This run uses the IHP SG13G2 PDK with a modified .lib file. The gates' delay, capacitance and power values were changed, so the results differ from those of the original IHP SG13G2. The other PDK files (.lef, .gds, wire RC) are unchanged.

## src/rtl/control_pkg.sv

```systemverilog
// Shared opcodes, branch condition codes and sequencer state encoding
// for the control unit and its helpers.
package control_pkg;

  localparam logic [3:0] OP_ALU_MAX = 4'h9;
  localparam logic [3:0] OP_ALUI    = 4'hA;
  localparam logic [3:0] OP_LD      = 4'hB;
  localparam logic [3:0] OP_ST      = 4'hC;
  localparam logic [3:0] OP_BR      = 4'hD;
  localparam logic [3:0] OP_HALT    = 4'hE;
  localparam logic [3:0] OP_NOP     = 4'hF;

  localparam logic [3:0] CC_ALWAYS = 4'h0;
  localparam logic [3:0] CC_Z      = 4'h1;
  localparam logic [3:0] CC_NZ     = 4'h2;
  localparam logic [3:0] CC_N      = 4'h3;
  localparam logic [3:0] CC_C      = 4'h4;
  localparam logic [3:0] CC_V      = 4'h5;

  typedef enum logic [2:0] {
    S_FETCH,
    S_DECODE,
    S_IMMF,
    S_IMMD,
    S_EXEC,
    S_MEM,
    S_HALT
  } state_t;

  typedef struct packed {
    logic v;
    logic c;
    logic n;
    logic z;
  } flags_t;

endpackage

```

## src/rtl/control_unit_cond_eval.sv

```systemverilog
// Branch condition evaluation against the latched V/C/N/Z flags.
// Codes above V are reserved and never taken.
module cond_eval
  import control_pkg::*;
(
  input  logic [3:0] i_cond,
  input  flags_t     i_flags,
  output logic       o_taken
);

  always_comb begin
    o_taken = 1'b0;
    case (i_cond)
      CC_ALWAYS: o_taken = 1'b1;
      CC_Z:      o_taken = i_flags.z;
      CC_NZ:     o_taken = ~i_flags.z;
      CC_N:      o_taken = i_flags.n;
      CC_C:      o_taken = i_flags.c;
      CC_V:      o_taken = i_flags.v;
      default:   o_taken = 1'b0;
    endcase
  end

endmodule

```

## src/rtl/control_unit.sv

```systemverilog
// Multi-cycle instruction sequencer: fetch/decode, optional immediate word,
// one control word per instruction, and the data-memory req/ack handshake.
module control_unit
  import control_pkg::*;
#(
  parameter logic [15:0] RESET_PC = 16'h0000
) (
  input  logic        clk,
  input  logic        reset,
  output logic [15:0] imem_addr,
  input  logic [15:0] imem_data,
  input  logic        V,
  input  logic        C,
  input  logic        N,
  input  logic        Z,
  output logic        load_en,
  output logic [3:0]  A_sel,
  output logic [3:0]  B_sel,
  output logic [3:0]  dest_sel,
  output logic [3:0]  op_sel,
  output logic        const_sel,
  output logic [15:0] const_in,
  output logic        data_sel,
  output logic        mem_req,
  output logic        mem_we,
  input  logic        mem_ack,
  output logic        halted
);

  state_t      r_state;
  state_t      w_state_next;
  logic [15:0] r_pc;
  logic [15:0] r_ir;
  logic [15:0] r_imm;
  flags_t      r_flags;

  logic [3:0]  w_op;
  logic [3:0]  w_d;
  logic [3:0]  w_a;
  logic [3:0]  w_b;
  logic [15:0] w_offset;
  logic        w_taken;
  logic        w_is_alu;

  assign w_op      = r_ir[15:12];
  assign w_d       = r_ir[11:8];
  assign w_a       = r_ir[7:4];
  assign w_b       = r_ir[3:0];
  assign w_offset  = {{8{r_ir[7]}}, r_ir[7:0]};
  assign w_is_alu  = (w_op <= OP_ALU_MAX);
  assign imem_addr = r_pc;

  cond_eval u_cond_eval (
    .i_cond  (w_d),
    .i_flags (r_flags),
    .o_taken (w_taken)
  );

  always_ff @(posedge clk or posedge reset) begin
    if (reset) begin
      r_state <= S_FETCH;
      r_pc    <= RESET_PC;
      r_ir    <= 16'hF000;
      r_imm   <= 16'h0000;
      r_flags <= '0;
    end else begin
      r_state <= w_state_next;
      case (r_state)
        S_DECODE: begin
          r_ir <= imem_data;
          r_pc <= r_pc + 16'd1;
        end
        S_IMMD: begin
          r_imm <= imem_data;
          r_pc  <= r_pc + 16'd1;
        end
        S_EXEC: begin
          if (w_is_alu || (w_op == OP_ALUI))
            r_flags <= '{v: V, c: C, n: N, z: Z};
          // PC already points past the branch word here
          if ((w_op == OP_BR) && w_taken)
            r_pc <= r_pc + w_offset;
        end
        default: ;
      endcase
    end
  end

  always_comb begin
    w_state_next = r_state;
    load_en      = 1'b0;
    A_sel        = 4'h0;
    B_sel        = 4'h0;
    dest_sel     = 4'h0;
    op_sel       = 4'h0;
    const_sel    = 1'b0;
    const_in     = 16'h0000;
    data_sel     = 1'b0;
    mem_req      = 1'b0;
    mem_we       = 1'b0;
    halted       = 1'b0;
    case (r_state)
      S_FETCH:  w_state_next = S_DECODE;
      S_DECODE: w_state_next = (imem_data[15:12] == OP_ALUI) ? S_IMMF : S_EXEC;
      S_IMMF:   w_state_next = S_IMMD;
      S_IMMD:   w_state_next = S_EXEC;
      S_EXEC: begin
        w_state_next = S_FETCH;
        if (w_is_alu) begin
          op_sel   = w_op;
          A_sel    = w_a;
          B_sel    = w_b;
          dest_sel = w_d;
          load_en  = 1'b1;
        end else begin
          case (w_op)
            OP_ALUI: begin
              op_sel    = w_b;
              A_sel     = w_a;
              dest_sel  = w_d;
              const_sel = 1'b1;
              const_in  = r_imm;
              load_en   = 1'b1;
            end
            OP_LD: begin
              A_sel        = w_a;
              dest_sel     = w_d;
              data_sel     = 1'b1;
              mem_req      = 1'b1;
              w_state_next = S_MEM;
            end
            OP_ST: begin
              A_sel        = w_a;
              B_sel        = w_b;
              mem_req      = 1'b1;
              mem_we       = 1'b1;
              w_state_next = S_MEM;
            end
            OP_HALT: w_state_next = S_HALT;
            default: ;
          endcase
        end
      end
      S_MEM: begin
        mem_req = 1'b1;
        A_sel   = w_a;
        if (w_op == OP_LD) begin
          dest_sel = w_d;
          data_sel = 1'b1;
          load_en  = mem_ack;
        end else begin
          B_sel  = w_b;
          mem_we = 1'b1;
        end
        if (mem_ack)
          w_state_next = S_FETCH;
      end
      S_HALT:  halted = 1'b1;
      default: w_state_next = S_FETCH;
    endcase
  end

endmodule
```

## config.mk

```make
export PLATFORM = ihp-sg13g2
export DESIGN_NAME = control_unit
export DESIGN_NICKNAME = d
export VERILOG_FILES = /design/src/rtl/control_pkg.sv /design/src/rtl/control_unit_cond_eval.sv /design/src/rtl/control_unit.sv
export SDC_FILE = /design/constraint.sdc
export NUM_CORES = 1
export LEC_CHECK = 0
export ABC_CLOCK_PERIOD_IN_PS = 1800
export BUFFER_PORTS_ARGS = -buffer_cell sg13g2_buf_2
export CORE_MARGIN = 20
export CORE_UTILIZATION = 50
export DETAILED_ROUTE_END_ITERATION = 10
export LIB_FILES = /design/modified/sg13g2_stdcell_typ_1p20V_25C.lib
export PLACE_DENSITY_LB_ADDON = 0.25
export SYNTH_ARGS = -nofsm -noshare
export SYNTH_HDL_FRONTEND = slang
export SYNTH_SLANG_ARGS = --single-unit
```

## constraint.sdc

```tcl
create_clock -name clk -period 1.8 [get_ports clk]
set_input_delay 0.45 -clock clk [delete_from_list [all_inputs] [get_ports clk]]
set_output_delay 0.45 -clock clk [all_outputs]
set_load 0.01 [all_outputs]
```

## ihp-sg13g2_excerpts/config.mk

```make
# Excerpt of ihp-sg13g2/config.mk
# A value set with ?= is a default, which the design's own settings replace.
export DONT_USE_CELLS += \
sg13g2_lgcp_1 \
sg13g2_sighold \
sg13g2_slgcp_1 \
sg13g2_dfrbp_2
export MIN_ROUTING_LAYER    ?= Metal2
export MAX_ROUTING_LAYER    ?= Metal5
```

## ihp-sg13g2_excerpts/tech.lef

```lef
# Excerpt of ihp-sg13g2/lef/sg13g2_tech.lef
LAYER Metal1
  TYPE ROUTING ;
  DIRECTION HORIZONTAL ;
  PITCH 0.42 ;
  WIDTH 0.16 ;
END Metal1
LAYER Metal2
  TYPE ROUTING ;
  DIRECTION VERTICAL ;
  PITCH 0.48 ;
  WIDTH 0.20 ;
END Metal2
LAYER Metal3
  TYPE ROUTING ;
  DIRECTION HORIZONTAL ;
  PITCH 0.42 ;
  WIDTH 0.20 ;
END Metal3
LAYER Metal4
  TYPE ROUTING ;
  DIRECTION VERTICAL ;
  PITCH 0.48 ;
  WIDTH 0.20 ;
END Metal4
LAYER Metal5
  TYPE ROUTING ;
  DIRECTION HORIZONTAL ;
  PITCH 0.42 ;
  WIDTH 0.20 ;
END Metal5
# Excerpt of ihp-sg13g2/lef/sg13g2_stdcell.lef
SITE CoreSite
  CLASS CORE ;
  SIZE 0.48 BY 3.78 ;
END CoreSite
```

## ihp-sg13g2_excerpts/setRC.tcl

```tcl
# Excerpt of ihp-sg13g2/setRC.tcl
# Resistance in kohm and capacitance in pF, per um of wire. Final timing uses extracted values instead.
set_layer_rc -layer Metal2 -resistance 2.53519E-03 -capacitance 1.69121E-04
set_layer_rc -layer Metal3 -resistance 1.54329E-03 -capacitance 1.82832E-04
set_layer_rc -layer Metal4 -resistance 6.31424E-04 -capacitance 1.66454E-04
set_layer_rc -layer Metal5 -resistance 6.84051E-04 -capacitance 8.57431E-05
set_wire_rc -signal -resistance 2.07259E-03 -capacitance 1.73072E-04
set_wire_rc -clock -resistance 2.48603E-03 -capacitance 1.44812E-04
```

## ihp-sg13g2_excerpts/modified/cells.lib

```liberty
/* Modified .lib (not the original IHP SG13G2 values) */
/* An excerpt, not the whole library; the values are the modified ones that the flow read. It holds,
   for a selection of cell families, the type with the most total area after synthesis of the first
   run. It also covers part of the worst setup path after layout of the first run. Some of that
   path's arcs have their delay table, with only the index points near the path's slews and loads.
   Further tables are examples, with their first few index points only. Everything else is left out.
   */
/* /design/modified/sg13g2_stdcell_typ_1p20V_25C.lib (modified) */
library (sg13g2_stdcell_typ_1p20V_25C) {
  delay_model : table_lookup;
  capacitive_load_unit (1,pf);
  leakage_power_unit : "1pW";
  time_unit : "1ns";
  voltage_unit : "1V";
  nom_voltage : 1.2;
  power_lut_template (POWER_7x7ds1) {
    variable_1 : input_transition_time;
    variable_2 : total_output_net_capacitance;
  }
  lu_table_template (TIMING_DELAY_7x7ds1) {
    variable_1 : input_net_transition;
    variable_2 : total_output_net_capacitance;
  }
  power_lut_template (passive_POWER_7x1ds1) {
    variable_1 : input_transition_time;
  }
  cell (sg13g2_a21oi_1) {
    area : 9.072;
    cell_leakage_power : 145.386;
    pin (Y) {
      direction : "output";
      function : "!((A1*A2)+B1)";
      timing () {
        related_pin : "A1";
        timing_sense : negative_unate;
        timing_type : combinational;
        cell_rise (TIMING_DELAY_7x7ds1) {
          index_1 ("0.0186, 0.0966");
          index_2 ("0.001, 0.0234");
          values ( \
            "0.0534776, 0.203721", \
            "0.0828185, 0.240725" \
          );
        }
      }
    }
    pin (A1) {
      direction : "input";
      capacitance : 0.0036167;
      rise_capacitance : 0.0035831;
      fall_capacitance : 0.0036503;
    }
    pin (A2) {
      direction : "input";
      capacitance : 0.00365939;
      rise_capacitance : 0.00371498;
      fall_capacitance : 0.00360379;
    }
    pin (B1) {
      direction : "input";
      capacitance : 0.00345395;
      rise_capacitance : 0.00353856;
      fall_capacitance : 0.00336935;
    }
  }
  cell (sg13g2_and2_1) {
    area : 9.072;
    cell_leakage_power : 152.747;
    pin (X) {
      direction : "output";
      function : "(A*B)";
      timing () {
        related_pin : "B";
        timing_sense : positive_unate;
        timing_type : combinational;
        cell_rise (TIMING_DELAY_7x7ds1) {
          index_1 ("0.0186, 0.0966");
          index_2 ("0.001, 0.0234");
          values ( \
            "0.0800768, 0.157869", \
            "0.115014, 0.193698" \
          );
        }
      }
      internal_power () {
        related_pin : "B";
        rise_power (POWER_7x7ds1) {
          index_1 ("0.0186, 0.0966, 0.174");
          index_2 ("0.001, 0.0234, 0.039");
          values ( \
            "0.00437045, 0.00459555, 0.00459687", \
            "0.00423257, 0.00443407, 0.00448795", \
            "0.00420745, 0.00437542, 0.00439486" \
          );
        }
      }
    }
    pin (A) {
      direction : "input";
      capacitance : 0.0021866;
      rise_capacitance : 0.00218816;
      fall_capacitance : 0.00218504;
    }
    pin (B) {
      direction : "input";
      capacitance : 0.00218106;
      rise_capacitance : 0.00222697;
      fall_capacitance : 0.00213516;
    }
  }
  cell (sg13g2_buf_1) {
    area : 7.2576;
    cell_leakage_power : 119.142;
    pin (X) {
      direction : "output";
      function : "A";
    }
    pin (A) {
      direction : "input";
      capacitance : 0.00264817;
      rise_capacitance : 0.00268249;
      fall_capacitance : 0.00261384;
    }
  }
  cell (sg13g2_buf_2) {
    area : 9.072;
    pin (X) {
      direction : "output";
      function : "A";
      timing () {
        related_pin : "A";
        timing_sense : positive_unate;
        timing_type : combinational;
        cell_rise (TIMING_DELAY_7x7ds1) {
          index_1 ("0.0186, 0.0966, 0.174, 0.3294, 0.6408");
          index_2 ("0.001, 0.0468");
          values ( \
            "0.0801777, 0.180469", \
            "0.133717, 0.235554", \
            "0.168358, 0.272313", \
            "0.218493, 0.328495", \
            "0.28734, 0.411481" \
          );
        }
      }
    }
    pin (A) {
      direction : "input";
      capacitance : 0.00306453;
      rise_capacitance : 0.00311571;
      fall_capacitance : 0.00301336;
    }
  }
  cell (sg13g2_dfrbpq_1) {
    area : 48.9888;
    cell_leakage_power : 362.466;
    pin (Q) {
      direction : "output";
      function : "IQ";
      timing () {
        related_pin : "CLK";
        timing_sense : non_unate;
        timing_type : rising_edge;
        cell_fall (TIMING_DELAY_7x7ds1) {
          index_1 ("0.0186, 0.0966");
          index_2 ("0.001, 0.0234");
          values ( \
            "0.148114, 0.200753", \
            "0.184218, 0.236979" \
          );
        }
      }
    }
    pin (CLK) {
      direction : "input";
      capacitance : 0.00229883;
      rise_capacitance : 0.00246456;
      fall_capacitance : 0.00210549;
      internal_power () {
        rise_power (passive_POWER_7x1ds1) {
          index_1 ("0.0186, 0.0966, 0.174");
          values ( \
            "0.00607574, 0.00586328, 0.00587779" \
          );
        }
      }
    }
    pin (D) {
      direction : "input";
      capacitance : 0.00117828;
      rise_capacitance : 0.00116991;
      fall_capacitance : 0.00118667;
    }
    pin (RESET_B) {
      direction : "input";
      capacitance : 0.00422193;
      rise_capacitance : 0.00423017;
      fall_capacitance : 0.00421506;
    }
    ff (IQ,IQN) {
      clear : "RESET_B'";
      clocked_on : "CLK";
      next_state : "D";
    }
  }
  cell (sg13g2_inv_1) {
    area : 5.4432;
    cell_leakage_power : 43.4722;
    pin (Y) {
      direction : "output";
      function : "!(A)";
      timing () {
        related_pin : "A";
        timing_sense : negative_unate;
        timing_type : combinational;
        cell_rise (TIMING_DELAY_7x7ds1) {
          index_1 ("0.0186, 0.0966");
          index_2 ("0.001, 0.0234");
          values ( \
            "0.0257059, 0.106121", \
            "0.0497917, 0.159224" \
          );
        }
      }
    }
    pin (A) {
      direction : "input";
      capacitance : 0.00321154;
      rise_capacitance : 0.0032695;
      fall_capacitance : 0.0031536;
    }
  }
  cell (sg13g2_mux2_1) {
    area : 18.144;
    cell_leakage_power : 288.217;
    pin (X) {
      direction : "output";
      function : "(!S*A0)+(S*A1)";
      timing () {
        related_pin : "A0";
        timing_sense : positive_unate;
        timing_type : combinational;
        cell_rise (TIMING_DELAY_7x7ds1) {
          index_1 ("0.0186, 0.0966");
          index_2 ("0.001, 0.0234, 0.039");
          values ( \
            "0.0925374, 0.175255, 0.227248", \
            "0.134134, 0.217242, 0.269348" \
          );
        }
      }
      internal_power () {
        related_pin : "S";
        rise_power (POWER_7x7ds1) {
          index_1 ("0.0186, 0.0966");
          index_2 ("0.001, 0.0234, 0.039");
          values ( \
            "0.00599067, 0.00624186, 0.00626001", \
            "0.00593038, 0.00616884, 0.00620739" \
          );
        }
      }
    }
    pin (A0) {
      direction : "input";
      capacitance : 0.00328105;
      rise_capacitance : 0.00333115;
      fall_capacitance : 0.00323093;
    }
    pin (A1) {
      direction : "input";
      capacitance : 0.00340384;
      rise_capacitance : 0.00345374;
      fall_capacitance : 0.00335394;
    }
    pin (S) {
      direction : "input";
      capacitance : 0.00595937;
      rise_capacitance : 0.00601398;
      fall_capacitance : 0.00590476;
    }
  }
  cell (sg13g2_nand2_1) {
    area : 7.2576;
    cell_leakage_power : 91.8075;
    pin (Y) {
      direction : "output";
      function : "!(A*B)";
    }
    pin (A) {
      direction : "input";
      capacitance : 0.00239532;
      rise_capacitance : 0.00242994;
      fall_capacitance : 0.0023607;
    }
    pin (B) {
      direction : "input";
      capacitance : 0.00247184;
      rise_capacitance : 0.0025697;
      fall_capacitance : 0.00237397;
    }
  }
  cell (sg13g2_nand2b_1) {
    area : 9.072;
    pin (Y) {
      direction : "output";
      function : "!(!A_N*B)";
      timing () {
        related_pin : "A_N";
        timing_sense : positive_unate;
        timing_type : combinational;
        cell_fall (TIMING_DELAY_7x7ds1) {
          index_1 ("0.0186, 0.0966");
          index_2 ("0.001, 0.0234");
          values ( \
            "0.0895899, 0.226921", \
            "0.135647, 0.273826" \
          );
        }
      }
    }
    pin (A_N) {
      direction : "input";
      capacitance : 0.00186101;
      rise_capacitance : 0.00188584;
      fall_capacitance : 0.00183618;
    }
    pin (B) {
      direction : "input";
      capacitance : 0.00251106;
      rise_capacitance : 0.00260928;
      fall_capacitance : 0.00241284;
    }
  }
  cell (sg13g2_nor2_1) {
    area : 7.2576;
    cell_leakage_power : 81.265;
    pin (Y) {
      direction : "output";
      function : "!(A+B)";
    }
    pin (A) {
      direction : "input";
      capacitance : 0.00301027;
      rise_capacitance : 0.00298206;
      fall_capacitance : 0.00303849;
    }
    pin (B) {
      direction : "input";
      capacitance : 0.00288987;
      rise_capacitance : 0.00296284;
      fall_capacitance : 0.00281689;
    }
  }
  cell (sg13g2_nor3_2) {
    area : 16.3296;
    pin (Y) {
      direction : "output";
      function : "!(A+B+C)";
      timing () {
        related_pin : "C";
        timing_sense : negative_unate;
        timing_type : combinational;
        cell_rise (TIMING_DELAY_7x7ds1) {
          index_1 ("0.0966, 0.174");
          index_2 ("0.001, 0.0468, 0.078");
          values ( \
            "0.0549266, 0.223443, 0.332423", \
            "0.066195, 0.247624, 0.356559" \
          );
        }
      }
    }
    pin (A) {
      direction : "input";
      capacitance : 0.00570209;
      rise_capacitance : 0.00563697;
      fall_capacitance : 0.00576722;
    }
    pin (B) {
      direction : "input";
      capacitance : 0.00569428;
      rise_capacitance : 0.00569265;
      fall_capacitance : 0.00569591;
    }
    pin (C) {
      direction : "input";
      capacitance : 0.00551613;
      rise_capacitance : 0.00568572;
      fall_capacitance : 0.00534653;
    }
  }
  cell (sg13g2_o21ai_1) {
    area : 9.072;
    cell_leakage_power : 87.3816;
    pin (Y) {
      direction : "output";
      function : "!((A1+A2)*B1)";
      timing () {
        related_pin : "A1";
        timing_sense : negative_unate;
        timing_type : combinational;
        cell_rise (TIMING_DELAY_7x7ds1) {
          index_1 ("0.0186, 0.0966, 0.174");
          index_2 ("0.001, 0.0234");
          values ( \
            "0.0675099, 0.225863", \
            "0.0963018, 0.258592", \
            "0.115023, 0.286603" \
          );
        }
      }
    }
    pin (A1) {
      direction : "input";
      capacitance : 0.00401214;
      rise_capacitance : 0.00412237;
      fall_capacitance : 0.00390191;
    }
    pin (A2) {
      direction : "input";
      capacitance : 0.00397531;
      rise_capacitance : 0.00419777;
      fall_capacitance : 0.00375286;
    }
    pin (B1) {
      direction : "input";
      capacitance : 0.00381946;
      rise_capacitance : 0.00392655;
      fall_capacitance : 0.00371237;
    }
  }
  cell (sg13g2_or2_1) {
    area : 9.072;
    cell_leakage_power : 94.2139;
    pin (X) {
      direction : "output";
      function : "(A+B)";
      timing () {
        related_pin : "A";
        timing_sense : positive_unate;
        timing_type : combinational;
        cell_rise (TIMING_DELAY_7x7ds1) {
          index_1 ("0.0186, 0.0966");
          index_2 ("0.001, 0.0234, 0.039");
          values ( \
            "0.052421, 0.113777, 0.15417", \
            "0.0869833, 0.148826, 0.189268" \
          );
        }
      }
    }
    pin (A) {
      direction : "input";
      capacitance : 0.00274031;
      rise_capacitance : 0.00272982;
      fall_capacitance : 0.00275079;
    }
    pin (B) {
      direction : "input";
      capacitance : 0.0025498;
      rise_capacitance : 0.00260735;
      fall_capacitance : 0.00249225;
    }
  }
  cell (sg13g2_xnor2_1) {
    area : 14.5152;
    cell_leakage_power : 257.092;
    pin (Y) {
      direction : "output";
      function : "!(A^B)";
      timing () {
        related_pin : "A";
        timing_sense : non_unate;
        timing_type : combinational;
        cell_rise (TIMING_DELAY_7x7ds1) {
          index_1 ("0.0186, 0.0966, 0.174");
          index_2 ("0.001, 0.0234");
          values ( \
            "0.0478686, 0.164045", \
            "0.0721053, 0.192353", \
            "0.0871615, 0.216803" \
          );
        }
      }
    }
    pin (A) {
      direction : "input";
      capacitance : 0.00601532;
      rise_capacitance : 0.00605083;
      fall_capacitance : 0.0059798;
    }
    pin (B) {
      direction : "input";
      capacitance : 0.00544449;
      rise_capacitance : 0.00546728;
      fall_capacitance : 0.0054217;
    }
  }
}
```

Results with the modified .lib:
Use of the excerpt's cells after synthesis of the first run --
Instances and area:
- dfrbpq_1 | number 55, area 2694.4 sq um
- mux2_1 | number 33, area 598.8 sq um
- and2_1 | number 32, area 290.3 sq um
- o21ai_1 | number 31, area 281.2 sq um
- a21oi_1 | number 26, area 235.9 sq um
- nor2_1 | number 29, area 210.5 sq um
- xnor2_1 | number 12, area 174.2 sq um
- nand2_1 | number 19, area 137.9 sq um
- buf_1 | number 17, area 123.4 sq um
- nand2b_1 | number 11, area 99.8 sq um
- inv_1 | number 13, area 70.8 sq um
- or2_1 | number 5, area 45.4 sq um
- buf_2 | number 2, area 18.1 sq um
- types not in the excerpt (17) | number 83, area 934.0 sq um
- total | number 368, area 5914.5 sq um

Slew, load and delay along the final worst setup path of the first run --
Loads are pin plus wire capacitance. Wire resistance can move a delay away from a plain table lookup.
Launch: path kind reg-to-output, clock arrival at the launching flip-flop 0.3688 ns
Arcs:
- dfrbpq_1 | pins CLK to Q, edges rise to fall, wire delay to the input 0.0000 ns, input transition 0.0788 ns, fanout 2, load capacitance 0.0076 pF, cell delay 0.1914 ns
- nand2b_1 | pins A_N to Y, edges fall to fall, wire delay to the input 0.0000 ns, input transition 0.0310 ns, fanout 2, load capacitance 0.0112 pF, cell delay 0.1592 ns
- nand2b_2 | pins A_N to Y, edges fall to fall, wire delay to the input 0.0002 ns, input transition 0.1106 ns, fanout 3, load capacitance 0.0194 pF, cell delay 0.2416 ns
- nor3_2 | pins C to Y, edges fall to rise, wire delay to the input 0.0004 ns, input transition 0.1080 ns, fanout 4, load capacitance 0.0399 pF, cell delay 0.2006 ns
- buf_2 | pins A to X, edges rise to rise, wire delay to the input 0.0008 ns, input transition 0.2207 ns, fanout 5, load capacitance 0.0165 pF, cell delay 0.2190 ns
- and2_1 | pins B to X, edges rise to rise, wire delay to the input 0.0002 ns, input transition 0.0722 ns, fanout 1, load capacitance 0.0052 pF, cell delay 0.1187 ns
- buf_2 | pins A to X, edges rise to rise, wire delay to the input 0.0001 ns, input transition 0.0393 ns, fanout 1, load capacitance 0.0127 pF, cell delay 0.1200 ns
End of the path: data arrival time 1.6211 ns, data required time 1.3500 ns, slack -0.2711 ns

Results with the modified .lib:
==> results of run 1 <==
## cell families after synthesis
family,share of synthesized area
and+or+nand+nor,0.236
AOI/OAI and AO/OA,0.121
DFF,0.456
buffers and inverters,0.0423
muxes,0.101
xor gates and xnor gates,0.0442
## sequential cells by signal, indices dropped and copies added, names as in the netlist
register   flops
imem_addr     16
r_imm         16
r_ir          16
r_flags        4
r_state        3
## metrics by stage
stage | util | worst slack [ns] | power [µW] | hold slack (ns)
after floorplan | - | -0.177 | 3020 | 0.264
after global placement | 0.599 | 0.0154 | 3710 | 0.252
after detailed placement | 0.599 | -0.0964 | 3800 | 0.256
after CTS | 0.652 | -0.245 | 4540 | 0.229
after global routing | 0.666 | -0.386 | 5110 | 0.219
final | 0.666 | -0.271 | 4750 | 0.251
## where the power goes
| part | switching (µW) | internal, µW |
|---|---|---|
| logic | 1450 | 1160 |
| clock network | 239 | 184 |
| registers | 378 | 1340 |
## Yosys cell counts (4+ instances only)
| library cell | instances | area, µm² |
|---|---|---|
| nor2_1 | 29 | 210 |
| and4_1 | 5 | 72.6 |
| nor3_1 | 10 | 90.7 |
| a22oi_1 | 12 | 130 |
| xnor2_1 | 12 | 174 |
| inv_1 | 13 | 70.8 |
| or2_1 | 5 | 45.4 |
| buf_1 | 17 | 123 |
| dfrbpq_1 | 55 | 2690 |
| a21oi_1 | 26 | 236 |
| nand3_1 | 14 | 127 |
| nand4_1 | 4 | 43.5 |
| o21ai_1 | 31 | 281 |
| nand2b_1 | 11 | 99.8 |
| and2_1 | 32 | 290 |
| xor2_1 | 6 | 87.1 |
| nand2_1 | 19 | 138 |
| nor2b_1 | 12 | 109 |
| mux2_1 | 33 | 599 |
## per-layer routing
layer / track usage / vias to the layer above
Metal4: 0.00276 / 2
Metal1: - / 1659
Metal3: 0.116 / 125
Metal2: 0.223 / 1465
Metal5: 0 / -
## layout make-up
| cell class | count | area [µm²] |
|---|---|---|
| Fill cell | 561 | 3830 |
| Sequential cell | 55 | 2700 |
| Inverter | 13 | 70.8 |
| Multi-Input combinational cell | 279 | 3080 |
| Timing Repair Buffer | 178 | 1660 |
| Clock buffer | 10 | 138 |
## critical path, stage by stage (launching register included)
cell      delay (ns)
dfrbpq_1        0.19
nand2b_1        0.16
nand2b_2        0.24
nor3_2          0.20
buf_2           0.22
and2_1          0.12
buf_2           0.12
## worst max path at each step
stage	end	cells after the start
CTS	const_in[15]	6
floorplan	imem_addr[8]	10
global placement	imem_addr[14]	9
finish	const_in[15]	6
global route	imem_addr[10]	10
detailed placement	imem_addr[8]	8
## timing repair
| action | CTS | global route |
|---|---|---|
| gates resized for setup | 35 | 22 |
| setup endpoints to repair | 45 | 57 |
| pin swaps | 33 | 33 |
| cloned | 0 | 0 |
| setup buffers | 40 | 23 |
==> impl_metrics.csv, run 1 <==
group,metric,value,unit
outcome,status,"finished with violations",
outcome,violations,"setup timing",
logic_synthesis,netlist_instances,368,
placement,place_congestion,0.531,
final_layout,final_cell_count_no_fill,535,
clock_tree,path_clk_slew,0.08,ns
run,drv_cap,0,
logic_synthesis,syn_nets,391,
clock_tree,cts_hold_buffers,0,
grt,grt_usage,0.0819,
sta,relSlewSlack,0.893,
final_layout,layout_commonest_cell,"buf_2",
logic_synthesis,ys.flop_type,"dfrbpq_1",
grt,grt_pass1_vias,3158,
detailed_routing,drt-wirelength-per-cell,25.4,µm
hold_path,holdPathEnd,"r_ir[13]",
clock_tree,cts_buffer_depth,2,
clock_tree,cts-root-buf,"buf_4",
logic_synthesis,yosysSeqAreaShare,0.456,
sta,tightest_slew,0.269,ns
final_layout,nets,559,
sta,setup_violations,51,
final_layout,final_cell_mix,"buf_2 (96), buf_1 (71), dfrbpq_1 (50)",
grt,antenna_found_initial,0,
pwr,peakVddDrop,0.00503,V
sta,finalSetupTns,-8.13,ns
floorplanning,die_y,149,µm
floorplanning,pin_count,77,
detailed_routing,vias,3251,
clock_tree,cts_tree,"built",
logic_synthesis,yosysUniqueCellTypes,30,
hold_path,hold_class,"input port to flip-flop",
floorplanning,rows,28,
sta,hold_viol,0,
grt,grt_max_degree,9,
floorplanning,start_util,0.515,
placement,dp_cells,480,
detailed_routing,wl_metal4,799,µm
final_layout,area_growth_syn_to_layout,29.3,%
sta,period_needed,2.07,ns
logic_synthesis,syn_area_per_cell,16.1,µm²
detailed_routing,drt-vias-per-instance,6.08,
setup_path,startpoint_type,"flip-flop",
logic_synthesis,syn-cell-area,5910,µm²
placement,place_area,6880,µm²
hold_path,hold_start,"imem_data[13]",
setup_path,crit_start,"r_state[1]",
placement,hpwl,10100,µm
sta,drv_fanout,0,
floorplanning,coreArea,11500,µm²
floorplanning,taps,0,
pwr,power.leakage,0.243,µW
floorplanning,die_area,22100,µm²
detailed_routing,drt_pass1_iterations,4,
detailed_routing,metal3WireLength,5330,µm
clock_tree,htree_levels,3,
setup_path,required,1.35,ns
sta,finalCritPeriodShare,1.15,
grt,overflow,0,
pwr,power.density,621,nW/µm²
sta,final.setup.worst_slack,-0.271,ns
hold_path,whs_path_depth,2,
final_layout,layout-drive-gt1-share,0.267,
sta,fmax,483,MHz
setup_path,end_kind,"output port",
logic_synthesis,synth-seq-cells,55,
clock_tree,clk_latency,0.37,ns
setup_path,r2r_cells,10,
clock_tree,cts_num_sinks,55,
setup_path,timing.rr.end,"imem_addr[8]",
placement,portBuffers,76,
detailed_routing,drcViolationCount,0,
setup_path,reg2reg_slack,-0.21,ns
detailed_routing,drt_iter0_markers,246,
logic_synthesis,yosys_warnings,1,
setup_path,arrival,1.62,ns
floorplanning,die_w,149,µm
clock_tree,cts_buffers,9,
sta,finalMaxSlewViolations,0,
detailed_routing,wl_metal2,7450,µm
detailed_routing,antenna_left,0,
setup_path,critical_path_peak_fanout,5,
detailed_routing,routed.top_layer,"Metal5",
grt,grt_pass1_wl,20400,µm
sta,finClkSkew,0.0168,ns
final_layout,design_area,7650,µm²
setup_path,path_class,"flip-flop to output port",
setup_path,crit-reg2reg-launch,"r_state[2]",
sta,rsz0062_at_grt,"yes",
final_layout,diodes,0,
detailed_routing,routed_wl,13600,µm
Note: power is estimated with default switching activity, not from simulation.
==> run 2, diff against run 1 <==
--- a/config.mk
+++ b/config.mk
@@ -11,7 +11,7 @@
 export CORE_UTILIZATION = 50
 export DETAILED_ROUTE_END_ITERATION = 10
 export LIB_FILES = /design/modified/sg13g2_stdcell_typ_1p20V_25C.lib
-export PLACE_DENSITY_LB_ADDON = 0.25
+export PLACE_DENSITY = 0.74
 export SYNTH_ARGS = -nofsm -noshare
 export SYNTH_HDL_FRONTEND = slang
 export SYNTH_SLANG_ARGS = --single-unit
Results with the modified .lib:
==> run 2 against run 1 <==
Net effect: the flow still finishes with violations (setup timing); register-to-register slack better by 0.08 ns; critical path depth unchanged; worst setup slack better by 0.039 ns; count of clock-buffer cells in the layout unchanged; final area down 2.4%; sequential power about the same; global-route usage down 0.17 points; wire length down 2.5%; utilization down 1.6 points; final cell count down 4.3%; highest routed layer unchanged.
==> impl_metrics.csv, run 2 (same netlist as run 1, synthesis figures left out) <==
group,metric,value,unit
setup_path,startpoint_type,"flip-flop",
detailed_routing,drt_iter0_markers,233,
sta,hold_viol,0,
sta,finalSetupTns,-5.36,ns
grt,grt_pass1_vias,3064,
placement,dp_cells,481,
pwr,power.leakage,0.246,µW
detailed_routing,wl_metal2,7170,µm
sta,finalCritPeriodShare,1.13,
final_layout,nets,536,
sta,finClkSkew,0.0117,ns
pwr,peakVddDrop,0.00545,V
final_layout,final_cell_count_no_fill,512,
sta,tightest_slew,0.361,ns
placement,portBuffers,76,
clock_tree,path_clk_slew,0.08,ns
clock_tree,cts_buffer_depth,2,
placement,hpwl,10300,µm
sta,drv_fanout,0,
hold_path,whs_path_depth,2,
clock_tree,cts_num_sinks,55,
sta,finalMaxSlewViolations,0,
setup_path,crit_path_frequent_cell,"buf_2",
final_layout,layout_commonest_cell,"buf_2",
detailed_routing,routed_wl,13200,µm
clock_tree,cts_tree,"built",
floorplanning,pin_count,77,
setup_path,crit_slowest_cell,"nand2b_2",
final_layout,final_cell_mix,"buf_2 (88), buf_1 (58), dfrbpq_1 (50)",
run,drv_cap,0,
grt,grt_max_degree,9,
placement,place_congestion,0.525,
outcome,violations,"setup timing",
clock_tree,htree_levels,3,
detailed_routing,drt_pass1_iterations,4,
detailed_routing,drt-vias-per-instance,6.11,
setup_path,r2r_cells,10,
floorplanning,rows,28,
setup_path,critical_path_peak_fanout,4,
final_layout,area_growth_syn_to_layout,26.2,%
detailed_routing,vias,3128,
floorplanning,die_area,22100,µm²
detailed_routing,drcViolationCount,0,
grt,grt_usage,0.0801,
sta,rsz0062_at_grt,"yes",
final_layout,layout-drive-gt1-share,0.273,
sta,final.setup.worst_slack,-0.233,ns
setup_path,end_kind,"output port",
clock_tree,cts-root-buf,"buf_4",
outcome,status,"finished with violations",
setup_path,max_stage_delay,0.22,ns
grt,overflow,0,
detailed_routing,wl_metal4,696,µm
sta,relSlewSlack,0.856,
floorplanning,die_w,149,µm
clock_tree,cts_buffers,9,
clock_tree,cts_hold_buffers,0,
floorplanning,taps,0,
detailed_routing,metal3WireLength,5360,µm
floorplanning,start_util,0.515,
sta,setup_violations,40,
sta,fmax,492,MHz
sta,period_needed,2.03,ns
final_layout,diodes,0,
pwr,power.density,611,nW/µm²
detailed_routing,drt-wirelength-per-cell,25.9,µm
setup_path,arrival,1.58,ns
clock_tree,clk_latency,0.37,ns
final_layout,nFillCells,589,
setup_path,path_class,"flip-flop to output port",
detailed_routing,antenna_left,0,
grt,antenna_found_initial,0,
setup_path,required,1.35,ns
floorplanning,die_y,149,µm
grt,grt_pass1_wl,19800,µm
floorplanning,coreArea,11500,µm²
hold_path,hold_class,"input port to flip-flop",
setup_path,cp_cell_sequence,"nand2b_1 -> nand2b_2 -> nor3_2 -> buf_2 -> and2_1 -> buf_2",
## run 2: cell count changes in the layout (fill, tap and decap cells not counted), sizes merged
cell / delta
buf: -23
## run 2: per-stage QoR
stage	area (µm²)	setup WS [ns]	power, µW	hold WS (ns)	utilization
2_1_floorplan	5940	-0.177	3020	0.264	-
3_3_place_gp	6910	0.0647	3720	0.251	0.602
3_5_place_dp	6910	-0.0289	3810	0.255	0.602
4_1_cts	7290	-0.270	4390	0.246	0.635
5_1_grt	7460	-0.347	4900	0.225	0.650
6_report	7460	-0.233	4560	0.259	0.650
## run 2: worst paths after layout
path / start / endpoint / slack, ns
setup / recovery: r_state[1] / const_in[15] / -0.23
hold / removal: imem_data[13] / r_ir[13] / 0.26
setup reg to reg: r_state[2] / imem_addr[14] / -0.13
hold reg to reg: imem_addr[15] / imem_addr[15] / 0.27
max in group asynchronous: reset / imem_addr[4] / 0.80
min in group asynchronous: reset / r_imm[1] / 0.42
## run 2: final cells by class
| cell class | count | area [µm²] | share of cell area |
|---|---|---|---|
| clock buffer | 10 | 138 | 0.0185 |
| inverter | 13 | 70.8 | 0.00948 |
| multi-input combinational | 279 | 3100 | 0.416 |
| sequential | 55 | 2700 | 0.362 |
| timing repair buffer | 155 | 1450 | 0.194 |
## run 2: where the power goes
group          switching [µW]  internal, µW
logic                    1400          1030
registers                 378          1340
clock network             241           184
total                    2010          2550
## run 2: routing by layer
| layer | global-route usage | part of all wire | up-vias |
|---|---|---|---|
| Metal1 | - | - | 1611 |
| Metal2 | 0.213 | 0.54 | 1403 |
| Metal3 | 0.115 | 0.40 | 112 |
| Metal4 | 0.00530 | 0.053 | 2 |
| Metal5 | 0 | 0.00091 | - |
## run 2: worst max-delay path: cells and delay by family (launching register included)
kind	cells	cell delay (ns)
buffers and inverters	2	0.34
DFF	1	0.19
and+or+nand+nor	4	0.68
## run 2: timing repair
item                                    4_1_cts  5_1_grt
endpoints found under the setup margin       40       51
pin swaps                                    25       25
gates resized for setup                      29       22
setup buffers                                13       10
==> run 3, diff against run 2 <==
--- a/config.mk
+++ b/config.mk
@@ -5,13 +5,14 @@
 export SDC_FILE = /design/constraint.sdc
 export NUM_CORES = 1
 export LEC_CHECK = 0
-export ABC_CLOCK_PERIOD_IN_PS = 1800
+export ABC_AREA = 1
+export ABC_CLOCK_PERIOD_IN_PS = 2500
 export BUFFER_PORTS_ARGS = -buffer_cell sg13g2_buf_2
 export CORE_MARGIN = 20
-export CORE_UTILIZATION = 50
+export CORE_UTILIZATION = 51
 export DETAILED_ROUTE_END_ITERATION = 10
 export LIB_FILES = /design/modified/sg13g2_stdcell_typ_1p20V_25C.lib
-export PLACE_DENSITY = 0.74
+export PLACE_DENSITY = 0.72
 export SYNTH_ARGS = -nofsm -noshare
 export SYNTH_HDL_FRONTEND = slang
 export SYNTH_SLANG_ARGS = --single-unit
==> constraint.sdc (replaced) <==
create_clock -name clk -period 2.5 [get_ports clk]
set_input_delay 0.625 -clock clk [delete_from_list [all_inputs] [get_ports clk]]
set_output_delay 0.625 -clock clk [all_outputs]
set_load 0.01 [all_outputs]
Results with the modified .lib:
==> run 3 against run 2 <==
Net effect: the flow now finishes without violations; sequential share of layout area grew 3.8 points; synthesized cell count grew 11%; via count decreased by 9.1%; clock power fell by 31%; clock skew down 0.0065 ns; die area shrank 3.6%; power down 28%; final cell count increased by 0.59%; combinational power is 24% lower; highest routed layer is now Metal4.
==> impl_metrics.csv, run 3 <==
group,metric,value,unit
sta,finalMaxSlewViolations,0,
clock_tree,cts_setup_buffers,0,
setup_path,crit_start,"r_state[2]",
clock_tree,cts_num_sinks,55,
clock_tree,cts_buffer_depth,2,
logic_synthesis,synthTopCellsByCount,"nor2_1 (99), inv_1 (69), dfrbpq_1 (55), a21oi_1 (49), nor2b_1 (31)",
setup_path,reg2reg_slack,0.50,ns
floorplanning,coreArea,10800,µm²
sta,finalCritPeriodShare,0.929,
logic_synthesis,yosys_warnings,1,
pwr,total_power,3300,µW
grt,grt_usage,0.0721,
detailed_routing,drt_iter0_markers,177,
grt,grt_pass1_vias,2854,
pwr,power.leakage,0.229,µW
detailed_routing,drt-vias-per-instance,5.52,
placement,portBuffers,76,
sta,period_needed,2.32,ns
clock_tree,clk_latency,0.36,ns
floorplanning,die_area,21300,µm²
pwr,power.density,489,nW/µm²
pwr,swShare,0.462,
detailed_routing,vias,2843,
detailed_routing,routed_wl,11300,µm
grt,grtUsagemetal4,0.00216,
clock_tree,cts.repair.resized,1,
sta,tightest_slew,0.287,ns
pwr,internal_power,1770,µW
final_layout,final_cell_count_no_fill,515,
pwr,peakVddDrop,0.00381,V
floorplanning,die_y,146,µm
setup_path,path_class,"flip-flop to output port",
clock_tree,cts_buffers,9,
detailed_routing,drcViolationCount,0,
grt,overflow,0,
grt,gr-usage-metal3,0.114,
setup_path,end_kind,"output port",
floorplanning,start_util,0.532,
setup_path,crit-reg2reg-launch,"r_state[0]",
sta,rsz0062_at_grt,"yes",
clock_tree,path_clk_slew,0.07,ns
setup_path,critical_path_peak_fanout,4,
placement,dp_cells,505,
logic_synthesis,synth_top_area_cell,"dfrbpq_1",
clock_tree,cts-root-buf,"buf_4",
sta,finClkSkew,0.00527,ns
detailed_routing,antenna_left,0,
setup_path,r2r_cells,28,
grt,grt_pass1_wl,17600,µm
sta,setup_violations,0,
grt,grt_max_degree,9,
final_layout,final_cell_mix,"nor2_1 (99), buf_2 (80), inv_1 (67)",
outcome,status,"completed",
final_layout,layout_commonest_cell,"nor2_1",
placement,place_congestion,0.546,
logic_synthesis,syn_nets,432,
run,drv_cap,0,
pwr,p_switching,1520,µW
clock_tree,cts_hold_buffers,0,
hold_path,hold_class,"flip-flop to flip-flop",
setup_path,required,1.88,ns
placement,hpwl,9420,µm
final_layout,final_util,0.625,
floorplanning,taps,0,
grt,grtUsagemetal2,0.181,
sta,fmax,431,MHz
setup_path,startpoint_type,"flip-flop",
logic_synthesis,synth.top_cell.area_share,0.470,
sta,hold_viol,0,
logic_synthesis,syn-cell-area,5740,µm²
logic_synthesis,netlist_instances,409,
logic_synthesis,synth.area.top_cells,"dfrbpq_1 (47%), nor2_1 (13%), a21oi_1 (7.7%)",
pwr,clkPwrFrac,0.089,
logic_synthesis,yosys.cell_count.top_type,"nor2_1",
sta,relSlewSlack,0.886,
placement,dpl_worst_slack,0.414,ns
grt,antenna_found_initial,0,
grt,busiest_layer,"Metal2",
detailed_routing,drt_pass1_iterations,4,
floorplanning,pin_count,77,
clock_tree,cts_tree,"built",
setup_path,cp-endpoint,"A_sel[3]",
pwr,p_seq_frac,0.354,
final_layout,layout-drive-gt1-share,0.223,
floorplanning,rows,27,
clock_tree,htree_levels,3,
sta,drv_fanout,0,
final_layout,diodes,0,
sta,final.setup.worst_slack,0.177,ns
sta,fin_hold_ws,0.294,ns
pwr,power.share.combinational,0.557,
logic_synthesis,ys.flop_type,"dfrbpq_1",
logic_synthesis,yosysUniqueCellTypes,29,
logic_synthesis,syn_area_per_cell,14.0,µm²
final_layout,area_growth_syn_to_layout,17.4,%
setup_path,arrival,1.70,ns
setup_path,timing.rr.end,"imem_addr[15]",
logic_synthesis,yosysSeqAreaShare,0.470,
logic_synthesis,synth-seq-cells,55,
final_layout,nets,539,
floorplanning,die_w,146,µm
detailed_routing,drt-wirelength-per-cell,21.9,µm
## run 3: cell count changes after synthesis, moves of 13 or more
cell | before | now
a21oi_1 | 26 | 49
and2_1 | 32 | 0
inv_1 | 13 | 69
mux2_1 | 33 | 5
nand2_1 | 19 | 3
nand3_1 | 14 | 1
nor2_1 | 29 | 99
nor2b_1 | 12 | 31
nor3_1 | 10 | 23
o21ai_1 | 31 | 3
## run 3: final cells by class
type / instances / area, µm²
Fill cell: 581 / 4040
Sequential cell: 55 / 2690
Multi-Input combinational cell: 273 / 2580
Timing Repair Buffer: 106 / 922
Inverter: 71 / 397
Clock buffer: 10 / 138
## run 3: metrics by stage
| step | setup TNS (ns) | cell area, µm² |
|---|---|---|
| after floorplan | 0 | 5740 |
| after global placement | 0 | 6580 |
| after detailed placement | 0 | 6580 |
| after CTS | 0 | 6720 |
| after global routing | -0.0388 | 6740 |
| final | 0 | 6740 |
## run 3: critical path: stages, from the launching register on
cell and delay (ns):
dfrbpq_1 0.22, inv_1 0.11, nor3_2 0.13, inv_2 0.09
nor2_1 0.05, inv_1 0.09, nor3_1 0.14, a21oi_1 0.08
inv_1 0.08, nor2_1 0.03, inv_1 0.06, nor2b_1 0.07
nor2_1 0.06, buf_2 0.13
## run 3: cell families after synthesis
group | share of synthesized area
buf+inv | 0.0813
compound gates | 0.105
mux | 0.0158
xor+xnor | 0.0455
flops | 0.470
simple gates | 0.282
## run 3: worst min-delay path by stage
stage | end | cells past startpoint | from
CTS | r_imm[9] | 2 | r_imm[9]
floorplan | r_imm[0] | 2 | r_imm[0]
global placement | r_imm[11] | 2 | r_imm[11]
detailed placement | r_imm[8] | 2 | r_imm[8]
finish | r_imm[10] | 2 | r_imm[10]
global route | r_imm[4] | 2 | r_imm[4]
## run 3: power by group through the flow
| stage | Sequential [µW] | Clock [µW] | Combinational [µW] |
|---|---|---|---|
| after floorplan | 1130 | 0 | 1280 |
| after global placement | 1170 | 0 | 1780 |
| after detailed placement | 1180 | 0 | 1840 |
| after CTS | 1170 | 303 | 1850 |
| after global routing | 1200 | 330 | 2060 |
| final | 1170 | 293 | 1840 |
## run 3: layer usage
metal   up-vias  wire, µm
Metal1     1553         -
Metal2     1244      5940
Metal3       46      5070
Metal4        0       280
Metal5        -         0
